<file path="src/rtl/led_cmd_sequencer_pkg.sv">
// Shared constants, instruction encodings and sequencer FSM states for the LED
// command front-end and the per-LED controllers.
package led_ctrl_pkg;

  localparam int CMD_W   = 8;
  localparam int ADDR_W  = 5;
  localparam int INSTR_W = 3;
  localparam int CNT_W   = $clog2(CMD_W + 1);

  localparam logic [ADDR_W-1:0] ADDR_BROADCAST = 5'd31;

  typedef enum logic [INSTR_W-1:0] {
    INSTR_OFF        = 3'd0,
    INSTR_ON         = 3'd1,
    INSTR_BLINK_SLOW = 3'd2,
    INSTR_BLINK_FAST = 3'd3
  } instr_e;

  typedef enum logic [1:0] {
    ST_IDLE   = 2'd0,
    ST_SHIFT  = 2'd1,
    ST_COMMIT = 2'd2
  } state_e;

endpackage

</file>
<file path="src/rtl/led_cmd_sequencer_if.sv">
// Host serial link plus LED state/pattern outputs of the command sequencer.
interface led_cmd_sequencer_if #(
  parameter int NUM_LEDS = 23
);
  logic                  SCLK;
  logic                  DATA;
  logic                  LATCH;
  logic [3*NUM_LEDS-1:0] led_state;
  logic                  pattern1;
  logic                  pattern2;
  logic                  cmd_strobe;
  logic                  cmd_error;

  modport master (
    output SCLK, DATA, LATCH,
    input  led_state, pattern1, pattern2, cmd_strobe, cmd_error
  );

  modport slave (
    input  SCLK, DATA, LATCH,
    output led_state, pattern1, pattern2, cmd_strobe, cmd_error
  );
endinterface

</file>
<file path="src/rtl/led_cmd_sequencer_sync_edge.sv">
// Two-flop synchronizer with a registered rising-edge pulse; the pulse appears
// in the third clock after the asynchronous input rises.
module sync_edge (
  input  logic clk,
  input  logic rst,
  input  logic async_i,
  output logic sync_o,
  output logic rise_o
);
  logic meta_q, sync_q, prev_q, rise_q;

  always_ff @(posedge clk or posedge rst) begin
    if (rst) begin
      meta_q <= 1'b0;
      sync_q <= 1'b0;
      prev_q <= 1'b0;
      rise_q <= 1'b0;
    end else begin
      meta_q <= async_i;
      sync_q <= meta_q;
      prev_q <= sync_q;
      rise_q <= sync_q & ~prev_q;
    end
  end

  assign sync_o = sync_q;
  assign rise_o = rise_q;
endmodule

</file>
<file path="src/rtl/led_cmd_sequencer.sv">
// Assembles host serial frames into per-LED instruction slots and generates
// the shared slow/fast blink patterns.
module led_cmd_sequencer
  import led_ctrl_pkg::*;
#(
  parameter int NUM_LEDS   = 23,
  parameter int PRESCALE_W = 20
) (
  input logic CLK,
  input logic RESET,
  led_cmd_sequencer_if.slave bus
);
  localparam logic [ADDR_W-1:0] NUM_LEDS_A = ADDR_W'(NUM_LEDS);
  localparam logic [CNT_W-1:0]  FULL_CNT   = CNT_W'(CMD_W);

  logic sclk_rise, latch_sync, latch_rise;
  logic data_meta_q, data_sync_q;

  state_e                state_q;
  logic [CNT_W-1:0]      bit_cnt_q;
  logic [CMD_W-1:0]      shreg_q;
  logic [3*NUM_LEDS-1:0] slots_q;
  logic                  strobe_q, error_q;
  logic [PRESCALE_W-1:0] cnt_q;

  logic                latch_go, shift_go, frame_full, addr_hit, bcast, accept;
  logic [ADDR_W-1:0]   addr;
  logic [INSTR_W-1:0]  instr;
  logic [NUM_LEDS-1:0] slot_we;

  sync_edge u_sclk (
    .clk     (CLK),
    .rst     (RESET),
    .async_i (bus.SCLK),
    .sync_o  (),
    .rise_o  (sclk_rise)
  );

  sync_edge u_latch (
    .clk     (CLK),
    .rst     (RESET),
    .async_i (bus.LATCH),
    .sync_o  (latch_sync),
    .rise_o  (latch_rise)
  );

  // DATA is only ever consumed on an SCLK pulse, so a level synchronizer suffices.
  always_ff @(posedge CLK or posedge RESET) begin
    if (RESET) begin
      data_meta_q <= 1'b0;
      data_sync_q <= 1'b0;
    end else begin
      data_meta_q <= bus.DATA;
      data_sync_q <= data_meta_q;
    end
  end

  always_comb begin
    addr       = shreg_q[ADDR_W-1:0];
    instr      = shreg_q[CMD_W-1 -: INSTR_W];
    frame_full = (bit_cnt_q == FULL_CNT);
    addr_hit   = (addr < NUM_LEDS_A);
    bcast      = (addr == ADDR_BROADCAST);
    latch_go   = latch_rise && (state_q != ST_COMMIT);
    // A held-high LATCH also masks an SCLK edge arriving alongside its rise.
    shift_go   = sclk_rise && !latch_sync && (state_q != ST_COMMIT);
    accept     = latch_go && frame_full && (addr_hit || bcast);
    for (int i = 0; i < NUM_LEDS; i++) begin
      slot_we[i] = accept && (bcast || (addr == ADDR_W'(i)));
    end
  end

  // The commit decision is taken on the edge that enters COMMIT, so the write
  // and the strobe/error pulse land together one cycle after the LATCH pulse.
  always_ff @(posedge CLK or posedge RESET) begin
    if (RESET) begin
      state_q   <= ST_IDLE;
      bit_cnt_q <= '0;
      shreg_q   <= '0;
      slots_q   <= '0;
      strobe_q  <= 1'b0;
      error_q   <= 1'b0;
    end else begin
      strobe_q <= 1'b0;
      error_q  <= 1'b0;
      case (state_q)
        ST_IDLE, ST_SHIFT: begin
          if (latch_go) begin
            state_q  <= ST_COMMIT;
            strobe_q <= accept;
            error_q  <= !accept;
            for (int i = 0; i < NUM_LEDS; i++) begin
              if (slot_we[i]) slots_q[3*i +: 3] <= instr;
            end
          end else if (shift_go) begin
            state_q <= ST_SHIFT;
            shreg_q <= {shreg_q[CMD_W-2:0], data_sync_q};
            if (!frame_full) bit_cnt_q <= bit_cnt_q + 1'b1;
          end
        end
        ST_COMMIT: begin
          state_q   <= ST_IDLE;
          bit_cnt_q <= '0;
          shreg_q   <= '0;
        end
        default: state_q <= ST_IDLE;
      endcase
    end
  end

  always_ff @(posedge CLK or posedge RESET) begin
    if (RESET) cnt_q <= '0;
    else       cnt_q <= cnt_q + 1'b1;
  end

  assign bus.led_state  = slots_q;
  assign bus.pattern1   = cnt_q[PRESCALE_W-1];
  assign bus.pattern2   = cnt_q[PRESCALE_W-3];
  assign bus.cmd_strobe = strobe_q;
  assign bus.cmd_error  = error_q;
endmodule

</file>
<file path="src/flat_wrapper.sv">
// flat-port wrapper written by rule: the top's interface ports become plain ports
module led_cmd_sequencer_flat import led_ctrl_pkg::*;
#(
  parameter int NUM_LEDS   = 23,
  parameter int PRESCALE_W = 20
)
  (CLK, RESET, bus_SCLK, bus_DATA, bus_LATCH, bus_led_state, bus_pattern1, bus_pattern2, bus_cmd_strobe, bus_cmd_error);
  led_cmd_sequencer_if #(.NUM_LEDS(NUM_LEDS)) bus_i ();
  input logic CLK;
  input logic RESET;
  input wire logic [$bits(bus_i.SCLK)-1:0] bus_SCLK;
  input wire logic [$bits(bus_i.DATA)-1:0] bus_DATA;
  input wire logic [$bits(bus_i.LATCH)-1:0] bus_LATCH;
  output wire logic [$bits(bus_i.led_state)-1:0] bus_led_state;
  output wire logic [$bits(bus_i.pattern1)-1:0] bus_pattern1;
  output wire logic [$bits(bus_i.pattern2)-1:0] bus_pattern2;
  output wire logic [$bits(bus_i.cmd_strobe)-1:0] bus_cmd_strobe;
  output wire logic [$bits(bus_i.cmd_error)-1:0] bus_cmd_error;
  assign bus_i.SCLK = bus_SCLK;
  assign bus_i.DATA = bus_DATA;
  assign bus_i.LATCH = bus_LATCH;
  assign bus_led_state = bus_i.led_state;
  assign bus_pattern1 = bus_i.pattern1;
  assign bus_pattern2 = bus_i.pattern2;
  assign bus_cmd_strobe = bus_i.cmd_strobe;
  assign bus_cmd_error = bus_i.cmd_error;
  led_cmd_sequencer #(.NUM_LEDS(NUM_LEDS), .PRESCALE_W(PRESCALE_W)) u_core (.CLK(CLK), .RESET(RESET), .bus(bus_i));
endmodule
</file>
<file path="config.mk">
export PLATFORM = ihp-sg13g2
export DESIGN_NAME = led_cmd_sequencer_flat
export DESIGN_NICKNAME = d
export VERILOG_FILES = /design/src/rtl/led_cmd_sequencer_pkg.sv /design/src/rtl/led_cmd_sequencer_if.sv /design/src/rtl/led_cmd_sequencer_sync_edge.sv /design/src/rtl/led_cmd_sequencer.sv /design/src/flat_wrapper.sv
export SDC_FILE = /design/constraint.sdc
export NUM_CORES = 1
export LEC_CHECK = 0
export BUFFER_PORTS_ARGS = -buffer_cell sg13g2_buf_2
export CAP_MARGIN = 5
export CORE_MARGIN = 24
export CORE_UTILIZATION = 45
export DETAILED_ROUTE_END_ITERATION = 7
export MAX_ROUTING_LAYER = Metal4
export PLACE_DENSITY_LB_ADDON = 0.25
export SLEW_MARGIN = 0
export SYNTH_ARGS = -nofsm -noshare
export SYNTH_HDL_FRONTEND = slang
export SYNTH_SLANG_ARGS = --single-unit
</file>
<file path="constraint.sdc">
create_clock -name CLK -period 2.9 [get_ports CLK]
set_input_delay 0.29 -clock CLK [delete_from_list [all_inputs] [get_ports CLK]]
set_output_delay 0.29 -clock CLK [all_outputs]
set_load 0.005 [all_outputs]
</file>
; ---- Word-level counts from Yosys, hierarchy flattened
; Cells that the tools add are included.
[op_classes]
muxes = 14
eq_ne = 31
bitwise_logic = 4
reduce_logical = 83
magnitude_cmp = 1
add_sub_neg = 2
[ops]
columns = operator, n
row1 = 3-bit AND reduction, 24
row2 = "5-bit by 4-bit equality test with 1-bit output, second input constant", 8
row3 = "5-bit equality test, second input constant", 8
row4 = 1-bit logical AND, 28
row5 = 1-bit logical OR, 24
row6 = "20-bit by 1-bit adder with 20-bit output, second input constant", 1
row7 = "5-bit by 3-bit equality test with 1-bit output, second input constant", 4
row8 = 8-bit two-way mux, 2
row9 = 8-bit case mux with 2 select lines, 1
row10 = 4-bit two-way mux, 3
row11 = "5-bit by 2-bit equality test with 1-bit output, second input constant", 2
row12 = 4-bit case mux with 2 select lines, 1
row13 = 2-bit two-way mux, 3
row14 = "2-bit != test, second input constant", 3
row15 = "5-bit by 1-bit equality test with 1-bit output, second input constant", 1
row16 = 5-bit logical NOT, 1
row17 = "5-bit less-than comparator, second input constant", 1
row18 = "4-bit by 1-bit adder with 4-bit output, second input constant", 1
row19 = "4-bit equality test, second input constant", 1
row20 = 1-bit two-way mux, 4
row21 = 4-bit AND reduction, 1
row22 = "3-bit by 1-bit != test with 1-bit output, second input constant", 1
row23 = 1-bit bitwise AND, 2
row24 = "2-bit by 1-bit equality test with 1-bit output, second input constant", 1
row25 = 7 further kinds, 9
[word_totals]
register_bits = 115
wordCells = 174

; ---- Depth between registers and ports, before layout
; Gate-level depths: netlist of run 1.
[logic_depth]
word_depth = 7
ltp_mapped = 6
depth_no_buf = 4

; ---- Hierarchy
; From an unflattened synthesis of run 1, not the netlist that was laid out.
[unflattened]
cells_unflattened = 368
hier_area_um2 = 8747.2
[by_module_without_submodules]
columns = module, area_per_inst_um2, n_inst, seq_area_each_um2, cells_each
row1 = led_cmd_sequencer, 8319.0, 1, 5241.8, 356
row2 = sync_edge, 214.1, 2, 196.0, 6

; ---- Worst setup path after synthesis of run 1
; OpenSTA, ideal clock, no wires.
[synth_path]
path_kind = flip-flop to flip-flop
startpoint = register u_core.bit_cnt_q[3]
endpoint = register u_core.slots_q[27], in the netlist u_core.bus.led_state[27]
path_buffers = 0
t_arrival_ns = 1.077
slack_ns = 1.701
path_stages_with_launch = 5
t_required_ns = 2.778
setup_time_ns = 0.122
path_cell_list = dfrbpq_1 nor2b_2 nand4_1 nor3_2 mux2_1
[synth_between]
elab_chain_len = 5
[synth_lines]
columns = element, line_no
row1 = "start, declared", led_cmd_sequencer.sv:20  ; logic [CNT_W-1:0] bit_cnt_q;
row2 = "start signal, assigned", led_cmd_sequencer.sv:98  ; if (!frame_full) bit_cnt_q <= bit_cnt_q + 1'b1;
row3 = 4-bit equality test, led_cmd_sequencer.sv:61  ; frame_full = (bit_cnt_q == FULL_CNT);
row4 = 1-bit logical AND (2 in a row), led_cmd_sequencer.sv:67  ; accept = latch_go && frame_full && (addr_hit || bcast);
row5 = 1-bit logical AND, led_cmd_sequencer.sv:69  ; slot_we[i] = accept && (bcast || (addr == ADDR_W'(i)));
row6 = 3-bit AND reduction (no line), -
row7 = "end signal, assigned by index", led_cmd_sequencer.sv:93  ; if (slot_we[i]) slots_q[3*i +: 3] <= instr;
row8 = "end, declared", led_cmd_sequencer.sv:22  ; logic [3*NUM_LEDS-1:0] slots_q;
; Every way passes these cells.
; A chain may end at the register's enable or synchronous reset.

; ---- Worst setup path in the final report of run 1
[layout_path]
startpoint = register u_core.u_latch.rise_q, in the netlist u_core.u_latch.rise_o
endpoint = register u_core.slots_q[3], in the netlist u_core.bus.led_state[3]
[layout_between]
elab_chain_len = 5
[layout_lines]
columns = element, line_no
row1 = "start, declared", led_cmd_sequencer_sync_edge.sv:10  ; logic meta_q, sync_q, prev_q, rise_q;
row2 = "start signal, assigned", led_cmd_sequencer_sync_edge.sv:22  ; rise_q <= sync_q & ~prev_q;
row3 = 1-bit logical AND (*), led_cmd_sequencer.sv:64  ; latch_go = latch_rise && (state_q != ST_COMMIT);
row4 = 1-bit logical AND (2 in a row), led_cmd_sequencer.sv:67
row5 = 1-bit logical AND, led_cmd_sequencer.sv:69
row6 = 3-bit AND reduction (no line) (*), -
; Every way passes the cells marked *; elsewhere a longest branch is shown, timed or not.

==> results of run 1 <==
[metal layers]
layer | routed length, um | vias to the layer above | track usage, %
Metal5 | 0 | - | -
Metal4 | 273 | 0 | 0
Metal3 | 7233 | 41 | 10.03
Metal2 | 8362 | 1546 | 15.18
Metal1 | - | 1728 | -
[area by class of cell]
cell class | count | area, sq um
clock inverters | 13 | 70.76
flip-flops and latches | 115 | 5634
inverters | 10 | 54.43
multi-input cells | 240 | 3008
fillers | 965 | 7820
repair buffers | 116 | 981.6
clock buffers | 49 | 1504
[worst max-delay path, delay by kind of cell, from the launching register on]
family           cells  cell delay [ns]
DFF                  1             0.18
and+or+nand+nor      3             0.93
muxes                1             0.24
[where the power goes]
group	internal (mW)	switching [mW]
registers	2.16	0.00679
logic	0.0232	0.0476
clock network	1.64	0.626
[cell families (layout without fill, tap and decap cells)]
logic type / count (synthesis) / count (layout) / share of synthesized area, %
mux: 73 / 73 / 14.93
buf+inv: 34 / 188 / 2.597
simple gates: 115 / 115 / 12.00
compound gates: 27 / 27 / 2.881
flops: 115 / 115 / 63.50
xor+xnor: 25 / 25 / 4.090
[flip-flops by register name, indices dropped and copies added, names as in the netlist, 2 cells and up]
register,cells
u_core.bus.led_state,69
u_core.shreg_q,8
u_core.cnt_q,20
u_core.state_q,2
u_core.bit_cnt_q,4
[how the worst max path moves through the flow]
stage | startpoint | slack (ns) | end
2_1_floorplan | RESET | 0.43 | u_core.bit_cnt_q[0]
3_3_place_gp | u_core.u_latch.rise_o | 1.40 | u_core.bus.led_state[8]
3_5_place_dp | u_core.u_latch.rise_o | 1.41 | u_core.bus.led_state[6]
4_1_cts | u_core.u_latch.rise_o | 1.40 | u_core.bus.led_state[8]
5_1_grt | u_core.u_latch.rise_o | 1.30 | u_core.bus.led_state[6]
6_report | u_core.u_latch.rise_o | 1.45 | u_core.bus.led_state[3]
[metrics by stage]
stage / instance area, sq um / power (mW)
2_1_floorplan: 8872 / 2.238
5_1_grt: 11250 / 4.632
3_3_place_gp: 9678 / 2.250
4_1_cts: 11250 / 4.528
3_5_place_dp: 9678 / 2.251
6_report: 11250 / 4.506
[placed cells by master, fill, tap and decap left out]
cell / n
nor3_1: 14
or3_1: 3
mux2_1: 73
inv_1: 23
a22oi_1: 6
nor3_2: 4
buf_1: 39
nand2_1: 27
and2_1: 12
and3_1: 3
xor2_1: 12
nand3_1: 11
nor4_1: 1
nor2b_1: 4
and4_1: 6
xnor2_1: 13
a21oi_1: 14
dfrbpq_1: 115
nand4_1: 5
o21ai_1: 7
nor2_1: 20
buf_2: 77
nor2_2: 3
nor2b_2: 2
buf_16: 16
buf_8: 33
==> results.md, run 1 <==
* CTS clock-pin slew for the worst setup and hold paths at 0.02 ns
* Clk sink count at 115
* Mapped Nets at about 390
* Mapped Cells at 389
* Fin. max-slew vios at 0
* Final std cells w/o fill at 543
* Post-CTS setup repair buffer count at 0
* Synth Area per Inst at 22.81 sq um
* Final nets at between 500 and 600
* Initial Utilization at 46.52%
* Post-layout util at between 50% and 60%
* Synth top area cells: dfrbpq_1 63%, mux2_1 15%, nand2_1 2.2%
* Drt via density at 6.105
* Primary FF master, synth: dfrbpq_1
* Minimum clock period after layout at 1.454 ns
* Flops & latches, synth at 115
* Clk_skew at about 0.014 ns
* Hold-fix buffers, CTS at 0
* Fin. Hold Viols at 0
* Most common cell in the synthesized netlist: dfrbpq_1
* HPWL after DPL at 11620 um
* CP Class: reg -> reg
* CP Cell Sequence: nor2b_2, nand3_1, nor3_1, mux2_1
* Cell taking the most area after synthesis: dfrbpq_1
* Slew @ Worst Pin at 0.5509 ns
* Yosys top cell area share at about 63%
* Hold path start: bus_LATCH
* Largest net degree at the start of global routing at 17
* Lkg Pwr at 576.3 nW
* Die Area at about 36000 sq um
* I/O Buffers at 77
* Final Cycle Share at between 50 and 60%
* Rel. slew slack at 78.03%
* Global-route wire length before repair at 25230 um
* Routed wire per std cell at 29.22 um
* HP Class: in -> reg
* # IOs at 78
* Routability cong. at 0.6698
* Mapped Area at 8872 sq um
* CTS HTree Levels at 5
* Syn-to-layout area delta at 26.83%
* Final ANT Viol Nets at 0
* WHS Endpoint: u_core.u_latch.meta_q
* VDD IR max at 8796 uV
* Critical path launch point type: flop
* Worst-Skew Late Latency at around 0.37 ns
* Max Fclk at 0.6878 GHz
* Pre-CTS worst setup slack at 1.410 ns
* Maximum buffer depth of the clock tree at 3
* Outcome: finished with violations
* CTS tree: built
* Yosys cell types at 24
* Arrival time at the worst endpoint at 1.70 ns
* DR vias at 3315
* Cell Pwr Density at 400.4 nW/um^2
* CP max-delay cell: nor3_1
* Diode count at 0
* Worst reg-to-reg path cell count at 4
* Unrepaired setup endpoints after global routing: no
* Register area share after synthesis at 63.50%
* R2R setup slack at 1.45 ns
* Setup_tns at 0 ns
* DRC violations left at 0
* Failing checks: max-fanout violations
* Worst hold margin at 0.02052 ns
* Worst r2r src: u_core.u_latch.rise_o
* Dpl cells at slightly below 500
* CP Capture Type: flop
* Number of antenna violations at the first check in global routing at 0
* Commonest cells post-synth: 115 x dfrbpq_1, 73 x mux2_1, 27 x nand2_1
* Site Rows at 36
* Layout cell share with drive strength beyond 1 at 24.86%
* Yosys warnings at 1
* Max-cap viol count at 0
* Worst Setup Slack, final at 1.446 ns
* Die Y at about 190 um
* Num CTS Buffers at 49
* Initial DRC Count at 132
* Core Region at approximately 19000 sq um
* Setup violators final at 0
* CP Max Fanout at 8
* Root buffer cell: buf_8
* First-pass DRT Iterations at 4
* GRT Total Usage at 8.546%
* Worst Path Required at 3.14 ns
* Post-cts resize count at 0
* Reg2reg end: u_core.bus.led_state[3]
* Slowest stage delay, CP at 0.41 ns
* Total gr overflow at 0
* Post-Route WL at 15870 um
* WHS Path Cells at 1
* Max-fanout violation count at 1
* TAP cells at 0
* Vias in the first global route at 3624
* Die width at ~190 um
Note: power is estimated with default switching activity, not from simulation.
==> run 2, diff against run 1 <==
--- a/config.mk
+++ b/config.mk
@@ -5,6 +5,7 @@
 export SDC_FILE = /design/constraint.sdc
 export NUM_CORES = 1
 export LEC_CHECK = 0
+export ABC_AREA = 1
 export BUFFER_PORTS_ARGS = -buffer_cell sg13g2_buf_2
 export CAP_MARGIN = 5
 export CORE_MARGIN = 24
==> constraint.sdc (replaced) <==
create_clock -name CLK -period 1.5 [get_ports CLK]
set_input_delay 0.15 -clock CLK [delete_from_list [all_inputs] [get_ports CLK]]
set_output_delay 0.15 -clock CLK [all_outputs]
set_load 0.005 [all_outputs]
==> results.md, run 2 <==
* Post-Route WL at 16480 um (was 15870 um)
* WP buf/inv at 0 (unchanged)
* Cell taking the most area after synthesis: dfrbpq_1 (unchanged)
* Global-route wire length before repair at 25440 um (was 25230 um)
* Setup violators final at 0 (unchanged)
* Mapped Area at 8361 sq um (was 8872 sq um)
* Drt via density at 5.826 (was 6.105)
* Die width at 184.3 um (was 188.4 um)
* Final ANT Viol Nets at 0 (unchanged)
* Slew @ Worst Pin at 0.2422 ns (was 0.5509 ns)
* I/O Buffers at 77 (unchanged)
* CP Class: reg -> reg (unchanged)
* CTS tree: built (unchanged)
* Yosys warnings at 1 (unchanged)
* Lkg Pwr at 525.9 nW (was 576.3 nW)
* Filler Cell Count at 956 (was 965)
* Most common cell in the synthesized netlist: dfrbpq_1 (unchanged)
* Final nets at 627 (was 537)
* Diode count at 0 (unchanged)
* CP max-delay cell: dfrbpq_2 (was nor3_1)
* HPWL after DPL at 12040 um (was 11620 um)
* Routability cong. at 0.6601 (was 0.6698)
* Worst path most repeated cell: nor3_2
* Failing checks: max-fanout violations (unchanged)
* Core Region at 17970 sq um (was 19070 sq um)
* Layout cell share with drive strength beyond 1 at 26.22% (was 24.86%)
* Largest net degree at the start of global routing at 17 (unchanged)
* Maximum buffer depth of the clock tree at 3 (unchanged)
* Primary FF master, synth: dfrbpq_1 (unchanged)
* Mapped Nets at 448 (was 394)
* DR vias at 3688 (was 3315)
* Cell Pwr Density at 664.4 nW/um^2 (was 400.4 nW/um^2)
* HP Class: in -> async (was in -> reg)
* Routed wire per std cell at 26.03 um (was 29.22 um)
* Outcome: finished with violations (unchanged)
* Total power at 6.984 mW (was 4.506 mW)
* Multi-input gate area at 2556 sq um (was 3008 sq um)
* Fin. Hold Viols at 0 (unchanged)
* Syn-to-layout area delta at 25.72% (was 26.83%)
* Max reg flops at 69 (unchanged)
* Root buffer cell: buf_4 (was buf_8)
* Die Y at 184.3 um (was 188.4 um)
* Commonest cells post-synth: 115 x dfrbpq_1, 107 x nand2_1, 102 x o21ai_1 (was 115 x dfrbpq_1, 73 x mux2_1, 27 x nand2_1)
* VDD IR max at 7721 uV (was 8796 uV)
* Synth Area per Inst at 18.87 sq um (was 22.81 sq um)
* Most common cell after layout, fill and taps aside: dfrbpq_1 (unchanged)
* Max-cap viol count at 0 (unchanged)
* GRT Total Usage at 9.154% (was 8.546%)
* Total gr overflow at 0 (unchanged)
* Die Area at 33970 sq um (was 35500 sq um)
* R2R setup slack at 0.03 ns (was 1.45 ns)
* Num CTS Buffers at 49 (unchanged)
* CTS HTree Levels at 5 (unchanged)
* Unrepaired setup endpoints after global routing: yes (was no)
* CP Capture Type: flop (unchanged)
* Site Rows at 35 (was 36)
* CTS clock-pin slew for the worst setup and hold paths at 0.04 ns (was 0.02 ns)
* # IOs at 78 (unchanged)
* Initial Utilization at 46.52% (about the same)
* Mapped Cells at 443 (was 389)
* Yosys top cell area share at 67.38% (was 63.50%)
* Rel. slew slack at 90.34% (was 78.03%)
* Post-layout util at 58.49% (was 59.00%)
* Max Fclk at 0.6782 GHz (was 0.6878 GHz)
* First-pass DRT Iterations at 4 (unchanged)
* CP Cell Sequence: nand2_2, nor3_2, nand4_1, nor3_2, nand4_1, nor3_2, nand3_1, nor2_1, nand3_1, nand2_1, nand2_1 (was nor2b_2, nand3_1, nor3_1, mux2_1)
* Synth top area cells: dfrbpq_1 67%, o21ai_1 11%, nand2_1 9.3% (was dfrbpq_1 63%, mux2_1 15%, nand2_1 2.2%)
* Flops & latches, synth at 115 (unchanged)
* Register area share after synthesis at 67.38% (was 63.50%)
* Vias in the first global route at 3754 (was 3624)
* CP Max Fanout at 3 (was 8)
* Final Cycle Share at 98.30% (was 50.13%)
* Fin. max-slew vios at 0 (unchanged)
* Minimum clock period after layout at 1.474 ns (was 1.454 ns)
* Reg area at 5641 sq um (was 5634 sq um)
* TAP cells at 0 (unchanged)
* Yosys cell types at 18 (was 24)
* Worst-Skew Late Latency at 0.43 ns (was 0.37 ns)
* Number of antenna violations at the first check in global routing at 0 (unchanged)
* Clk_skew at 0.01611 ns (was 0.01406 ns)
* DRC violations left at 0 (unchanged)
* Critical path launch point type: flop (unchanged)
* Clk sink count at 115 (unchanged)
* Initial DRC Count at 202 (was 132)
* Max-fanout violation count at 1 (unchanged)
* Slowest stage delay, CP at 0.19 ns (was 0.41 ns)
* Family with the most delay on the worst path: simple AND/OR/NAND/NOR gates (unchanged)
* Arrival time at the worst endpoint at 1.78 ns (was 1.70 ns)
* Worst Path Required at 1.81 ns (was 3.14 ns)
* Most frequent cells in the layout: 111 x dfrbpq_1, 102 x o21ai_1, 90 x nand2_1 (was 115 x dfrbpq_1, 77 x buf_2, 73 x mux2_1)
==> run 2: cell count changes in the layout (fill, tap and decap cells not counted), moves of 18 or more <==
cell / delta
o21ai_1: +95
mux2_1: -73
nand2_1: +63
buf_4: +37
inv_1: +20
nand2_2: +18
==> run 2: kinds of logic (layout without fill, tap and decap cells) <==
| family | Yosys count | count (layout) | share of synthesized area (%) |
|---|---|---|---|
| AND/OR/NAND/NOR | 165 | 165 | 15.71 |
| flip-flops | 115 | 115 | 67.38 |
| AO/OA/AOI/OAI | 109 | 109 | 11.87 |
| buffers and inverters | 42 | 232 | 2.951 |
| XOR/XNOR | 12 | 12 | 2.083 |
==> run 2: worst paths after layout <==
path / start / end / depth (start not counted)
max in group asynchronous: RESET / u_core.cnt_q[12] / 4
setup reg to reg: u_core.cnt_q[1] / u_core.cnt_q[19] / 11
hold / removal: RESET / u_core.bus.led_state[21] / 3
min in group CLK: u_core.u_latch.meta_q / u_core.u_latch.sync_o / 0
hold reg to reg: u_core.u_latch.meta_q / u_core.u_latch.sync_o / 0
setup / recovery: u_core.cnt_q[1] / u_core.cnt_q[19] / 11
==> run 2: layout make-up <==
class                   count  share of cell area, %
inverters                  32                  1.692
clock inverters            13                 0.6732
clock buffers              49                  8.148
flip-flops and latches    115                  53.67
multi-input cells         286                  24.32
repair buffers            138                  11.50
==> run 2: metal layers <==
metal	wire, um	global-route usage, %	up-vias
Metal5	0	-	-
Metal4	414	0.1329	0
Metal3	7494	10.57	73
Metal2	8569	16.33	1674
Metal1	-	-	1941
==> run 2: report_power, final <==
part	internal, mW	switching [mW]
clock	1.61	0.927
combinational	0.0659	0.125
sequential	4.22	0.0370
==> run 2: repair_timing <==
item / 4_1_cts / 5_1_grt
resized for setup: 1 / 25
pin swaps: 1 / 2
endpoints found under the setup margin: 2 / 67
hold buffers: 3 / 0
hold endpoints to repair: 3 / 0
setup buffers: 6 / 5
==> run 2: worst register-to-register path: stages, from the launching register on <==
cell      delay, ns
dfrbpq_2       0.19
nand2_2        0.08
nor3_2         0.09
nand4_1        0.16
nor3_2         0.10
nand4_1        0.17
nor3_2         0.12
nand3_1        0.16
nor2_1         0.12
nand3_1        0.09
nand2_1        0.04
nand2_1        0.04
==> run 2: through the flow <==
step / setup TNS [ns] / hold slack [ns] / setup slack [ns] / instance area, sq um / std cells
finish: 0 / 0.08945 / 0.02554 / 10510 / 633
global route: -0.6783 / 0.08061 / -0.1698 / 10510 / 633
CTS: 0 / 0.1025 / 0.0004959 / 10400 / 632
detailed placement: -0.02893 / 0.1868 / -0.02530 / 9377 / 561
global placement: 0 / 0.1842 / 0.02509 / 9377 / 561
floorplan: -0.5881 / 0.1822 / -0.1907 / 8364 / 443
==> run 3, diff against run 2 <==
--- a/config.mk
+++ b/config.mk
@@ -5,7 +5,7 @@
 export SDC_FILE = /design/constraint.sdc
 export NUM_CORES = 1
 export LEC_CHECK = 0
-export ABC_AREA = 1
+export ABC_AREA = 0
 export BUFFER_PORTS_ARGS = -buffer_cell sg13g2_buf_2
 export CAP_MARGIN = 5
 export CORE_MARGIN = 24
==> results.md, run 3 (synthesis results as in run 1) <==
* WP buf/inv at 0 (unchanged)
* Maximum buffer depth of the clock tree at 3 (unchanged)
* Cell Pwr Density at 766.0 nW/um^2 (was 664.4 nW/um^2)
* Slowest stage delay, CP at 0.33 ns (was 0.19 ns)
* Num CTS Buffers at 49 (unchanged)
* Vias in the first global route at 3652 (was 3754)
* Hold-fix buffers, CTS at 3 (unchanged)
* CP Cell Sequence: and4_1, nand4_1, nor3_1, xor2_1 (was nand2_2, nor3_2, nand4_1, nor3_2, nand4_1, nor3_2, nand3_1, nor2_1, nand3_1, nand2_1, nand2_1)
* Initial Utilization at 46.52% (about the same)
* Final ANT Viol Nets at 0 (unchanged)
* CP Capture Type: flop (unchanged)
* Max-fanout violation count at 1 (unchanged)
* Site Rows at 36 (was 35)
* HPWL after DPL at 11750 um (was 12040 um)
* Number of antenna violations at the first check in global routing at 0 (unchanged)
* Dpl cells at 490 (was 561)
* Core Region at 19070 sq um (was 17970 sq um)
* Filler Cell Count at 940 (was 956)
* Logic gate share of total power at 1.7% (was 2.7%)
* Int Pwr at 7.402 mW (was 5.894 mW)
* Worst Setup Slack, final at 0.1549 ns (was 0.02554 ns)
* DRC violations left at 0 (unchanged)
* Total gr overflow at 0 (unchanged)
* CP max-delay cell: nand4_1 (was dfrbpq_2)
* Largest net degree at the start of global routing at 17 (unchanged)
* Die Area at 35500 sq um (was 33970 sq um)
* Global-route wire length before repair at 25440 um (unchanged)
* Routability cong. at 0.6677 (was 0.6601)
* Clk pwr share at 50.3% (was 36.3%)
* Routed wire per std cell at 29.18 um (was 26.03 um)
* Root buffer cell: buf_8 (was buf_4)
* Sw frac at 15.04% (was 15.59%)
* Post-Layout Inst Area at 11370 sq um (was 10510 sq um)
* Clk_skew at 0.007065 ns (was 0.01611 ns)
* Fin. Hold Viols at 0 (unchanged)
* Diode count at 0 (unchanged)
* CTS tree: built (unchanged)
* Post-Route WL at 16200 um (was 16480 um)
* Max-cap viol count at 0 (unchanged)
* Layout cell share with drive strength beyond 1 at 25.05% (was 26.22%)
* Seq pwr share at 48.0% (was 61.0%)
* R2R setup slack at 0.15 ns (was 0.03 ns)
* Critical path launch point type: flop (unchanged)
* Pre-CTS worst setup slack at 0.2149 ns (was -0.02530 ns)
* Syn-to-layout area delta at 28.20% (was 25.72%)
* Drt via density at 6.020 (was 5.826)
* # IOs at 78 (unchanged)
* TAP cells at 0 (unchanged)
* Most common cell after layout, fill and taps aside: dfrbpq_1 (unchanged)
* GRT Total Usage at 8.727% (was 9.154%)
* Post-cts resize count at 0 (was 1)
* Max reg flops at 69 (unchanged)
* Family with the most delay on the worst path: simple AND/OR/NAND/NOR gates (unchanged)
* Initial DRC Count at 191 (was 202)
* Fin. max-slew vios at 0 (unchanged)
* CTS HTree Levels at 5 (unchanged)
* Outcome: finished with violations (unchanged)
* Post-CTS setup repair buffer count at 0 (was 6)
* Worst Path Required at 1.72 ns (was 1.81 ns)
* DR vias at 3341 (was 3688)
* First-pass DRT Iterations at 4 (unchanged)
* Unrepaired setup endpoints after global routing: no (was yes)
* Most frequent cells in the layout: 115 x dfrbpq_1, 80 x buf_2, 73 x mux2_1 (was 111 x dfrbpq_1, 102 x o21ai_1, 90 x nand2_1)
* Clk sink count at 115 (unchanged)
* CP Class: reg -> reg (unchanged)
* CTS clock-pin slew for the worst setup and hold paths at 0.02 ns (was 0.04 ns)
* I/O Buffers at 77 (unchanged)
* DP Area at 9751 sq um (was 9377 sq um)
* Max Fclk at 0.7435 GHz (was 0.6782 GHz)
* HP Class: in -> async (unchanged)
* Die Y at 188.4 um (was 184.3 um)
* Arrival time at the worst endpoint at 1.57 ns (was 1.78 ns)
* CP Max Fanout at 6 (was 3)
* Minimum clock period after layout at 1.345 ns (was 1.474 ns)
* Slew @ Worst Pin at 0.3386 ns (was 0.2422 ns)
* Worst-Skew Late Latency at 0.37 ns (was 0.43 ns)
* Rel. slew slack at 86.50% (was 90.34%)
* Final Cycle Share at 89.67% (was 98.30%)
* Worst r2r src: u_core.cnt_q[0] (was u_core.cnt_q[1])
* Lkg Pwr at 574.0 nW (was 525.9 nW)
* Final std cells w/o fill at 555 (was 633)
* Switching Power at 1.311 mW (was 1.089 mW)
* Failing checks: max-fanout violations (unchanged)
* Reg2reg end: u_core.cnt_q[12] (was u_core.cnt_q[19])
* Setup violators final at 0 (unchanged)
* Die width at 188.4 um (was 184.3 um)
* Worst reg-to-reg path cell count at 4 (was 11)
* VDD IR max at 7637 uV (was 7721 uV)
* Setup_tns at 0 ns (unchanged)
* Final nets at 549 (was 627)
[run 3: cell count changes in the layout (fill, tap and decap cells not counted), moves of 8 or more]
cell / delta
o21ai_1: -95
mux2_1: +73
nand2_1: -63
buf_4: -37
inv_1: -21
nand2_2: -18
buf_8: +17
buf_16: +16
nor3_1: +13
nand3_1: -12
and2_1: +11
a21oi_1: +8
[run 3: power groups by stage]
stage / registers [mW] / clock network (mW) / logic, mW
after floorplan: 4.21 / 0 / 0.0995
after global placement: 4.22 / 0 / 0.137
after detailed placement: 4.22 / 0 / 0.139
after CTS: 4.19 / 4.44 / 0.146
after global routing: 4.19 / 4.60 / 0.163
final: 4.19 / 4.38 / 0.144
[run 3: worst max path at each step]
| stage | startpoint | end | slack, ns | depth (start not counted) |
|---|---|---|---|---|
| 3_5_place_dp | u_core.bit_cnt_q[3] | u_core.bus.led_state[51] | 0.21 | 4 |
| 6_report | u_core.cnt_q[0] | u_core.cnt_q[12] | 0.15 | 4 |
| 4_1_cts | u_core.cnt_q[0] | u_core.cnt_q[12] | 0.16 | 4 |
| 5_1_grt | u_core.cnt_q[0] | u_core.cnt_q[12] | 0.05 | 4 |
| 3_3_place_gp | u_core.bit_cnt_q[3] | u_core.bus.led_state[66] | 0.26 | 4 |
| 2_1_floorplan | RESET | u_core.bit_cnt_q[0] | 0.13 | 1 |
[run 3: area by class of cell]
cell class	instances	area (sq um)	share of cell area [%]
flip-flops and latches	115	5634	49.53
multi-input cells	240	3008	26.45
clock buffers	49	1504	13.22
repair buffers	128	1101	9.683
clock inverters	13	70.76	0.6221
inverters	10	56.25	0.4945
[run 3: routing by layer]
metal	share of wire, %	up-vias	wire length, um	global-route usage [%]
Metal3	44	54	7061	9.954
Metal4	1.5	0	251	0
Metal1	-	1766	-	-
Metal2	55	1521	8883	15.87
Metal5	0	-	0	-
[run 3: stage by stage]
stage / power, mW / utilization (%) / hold WS, ns
after floorplan: 4.314 / - / 0.1822
after global placement: 4.353 / 51.12 / 0.1855
after detailed placement: 4.355 / 51.12 / 0.1872
after CTS: 8.767 / 59.64 / 0.08881
after global routing: 8.948 / 59.64 / 0.08732
final: 8.713 / 59.64 / 0.08551
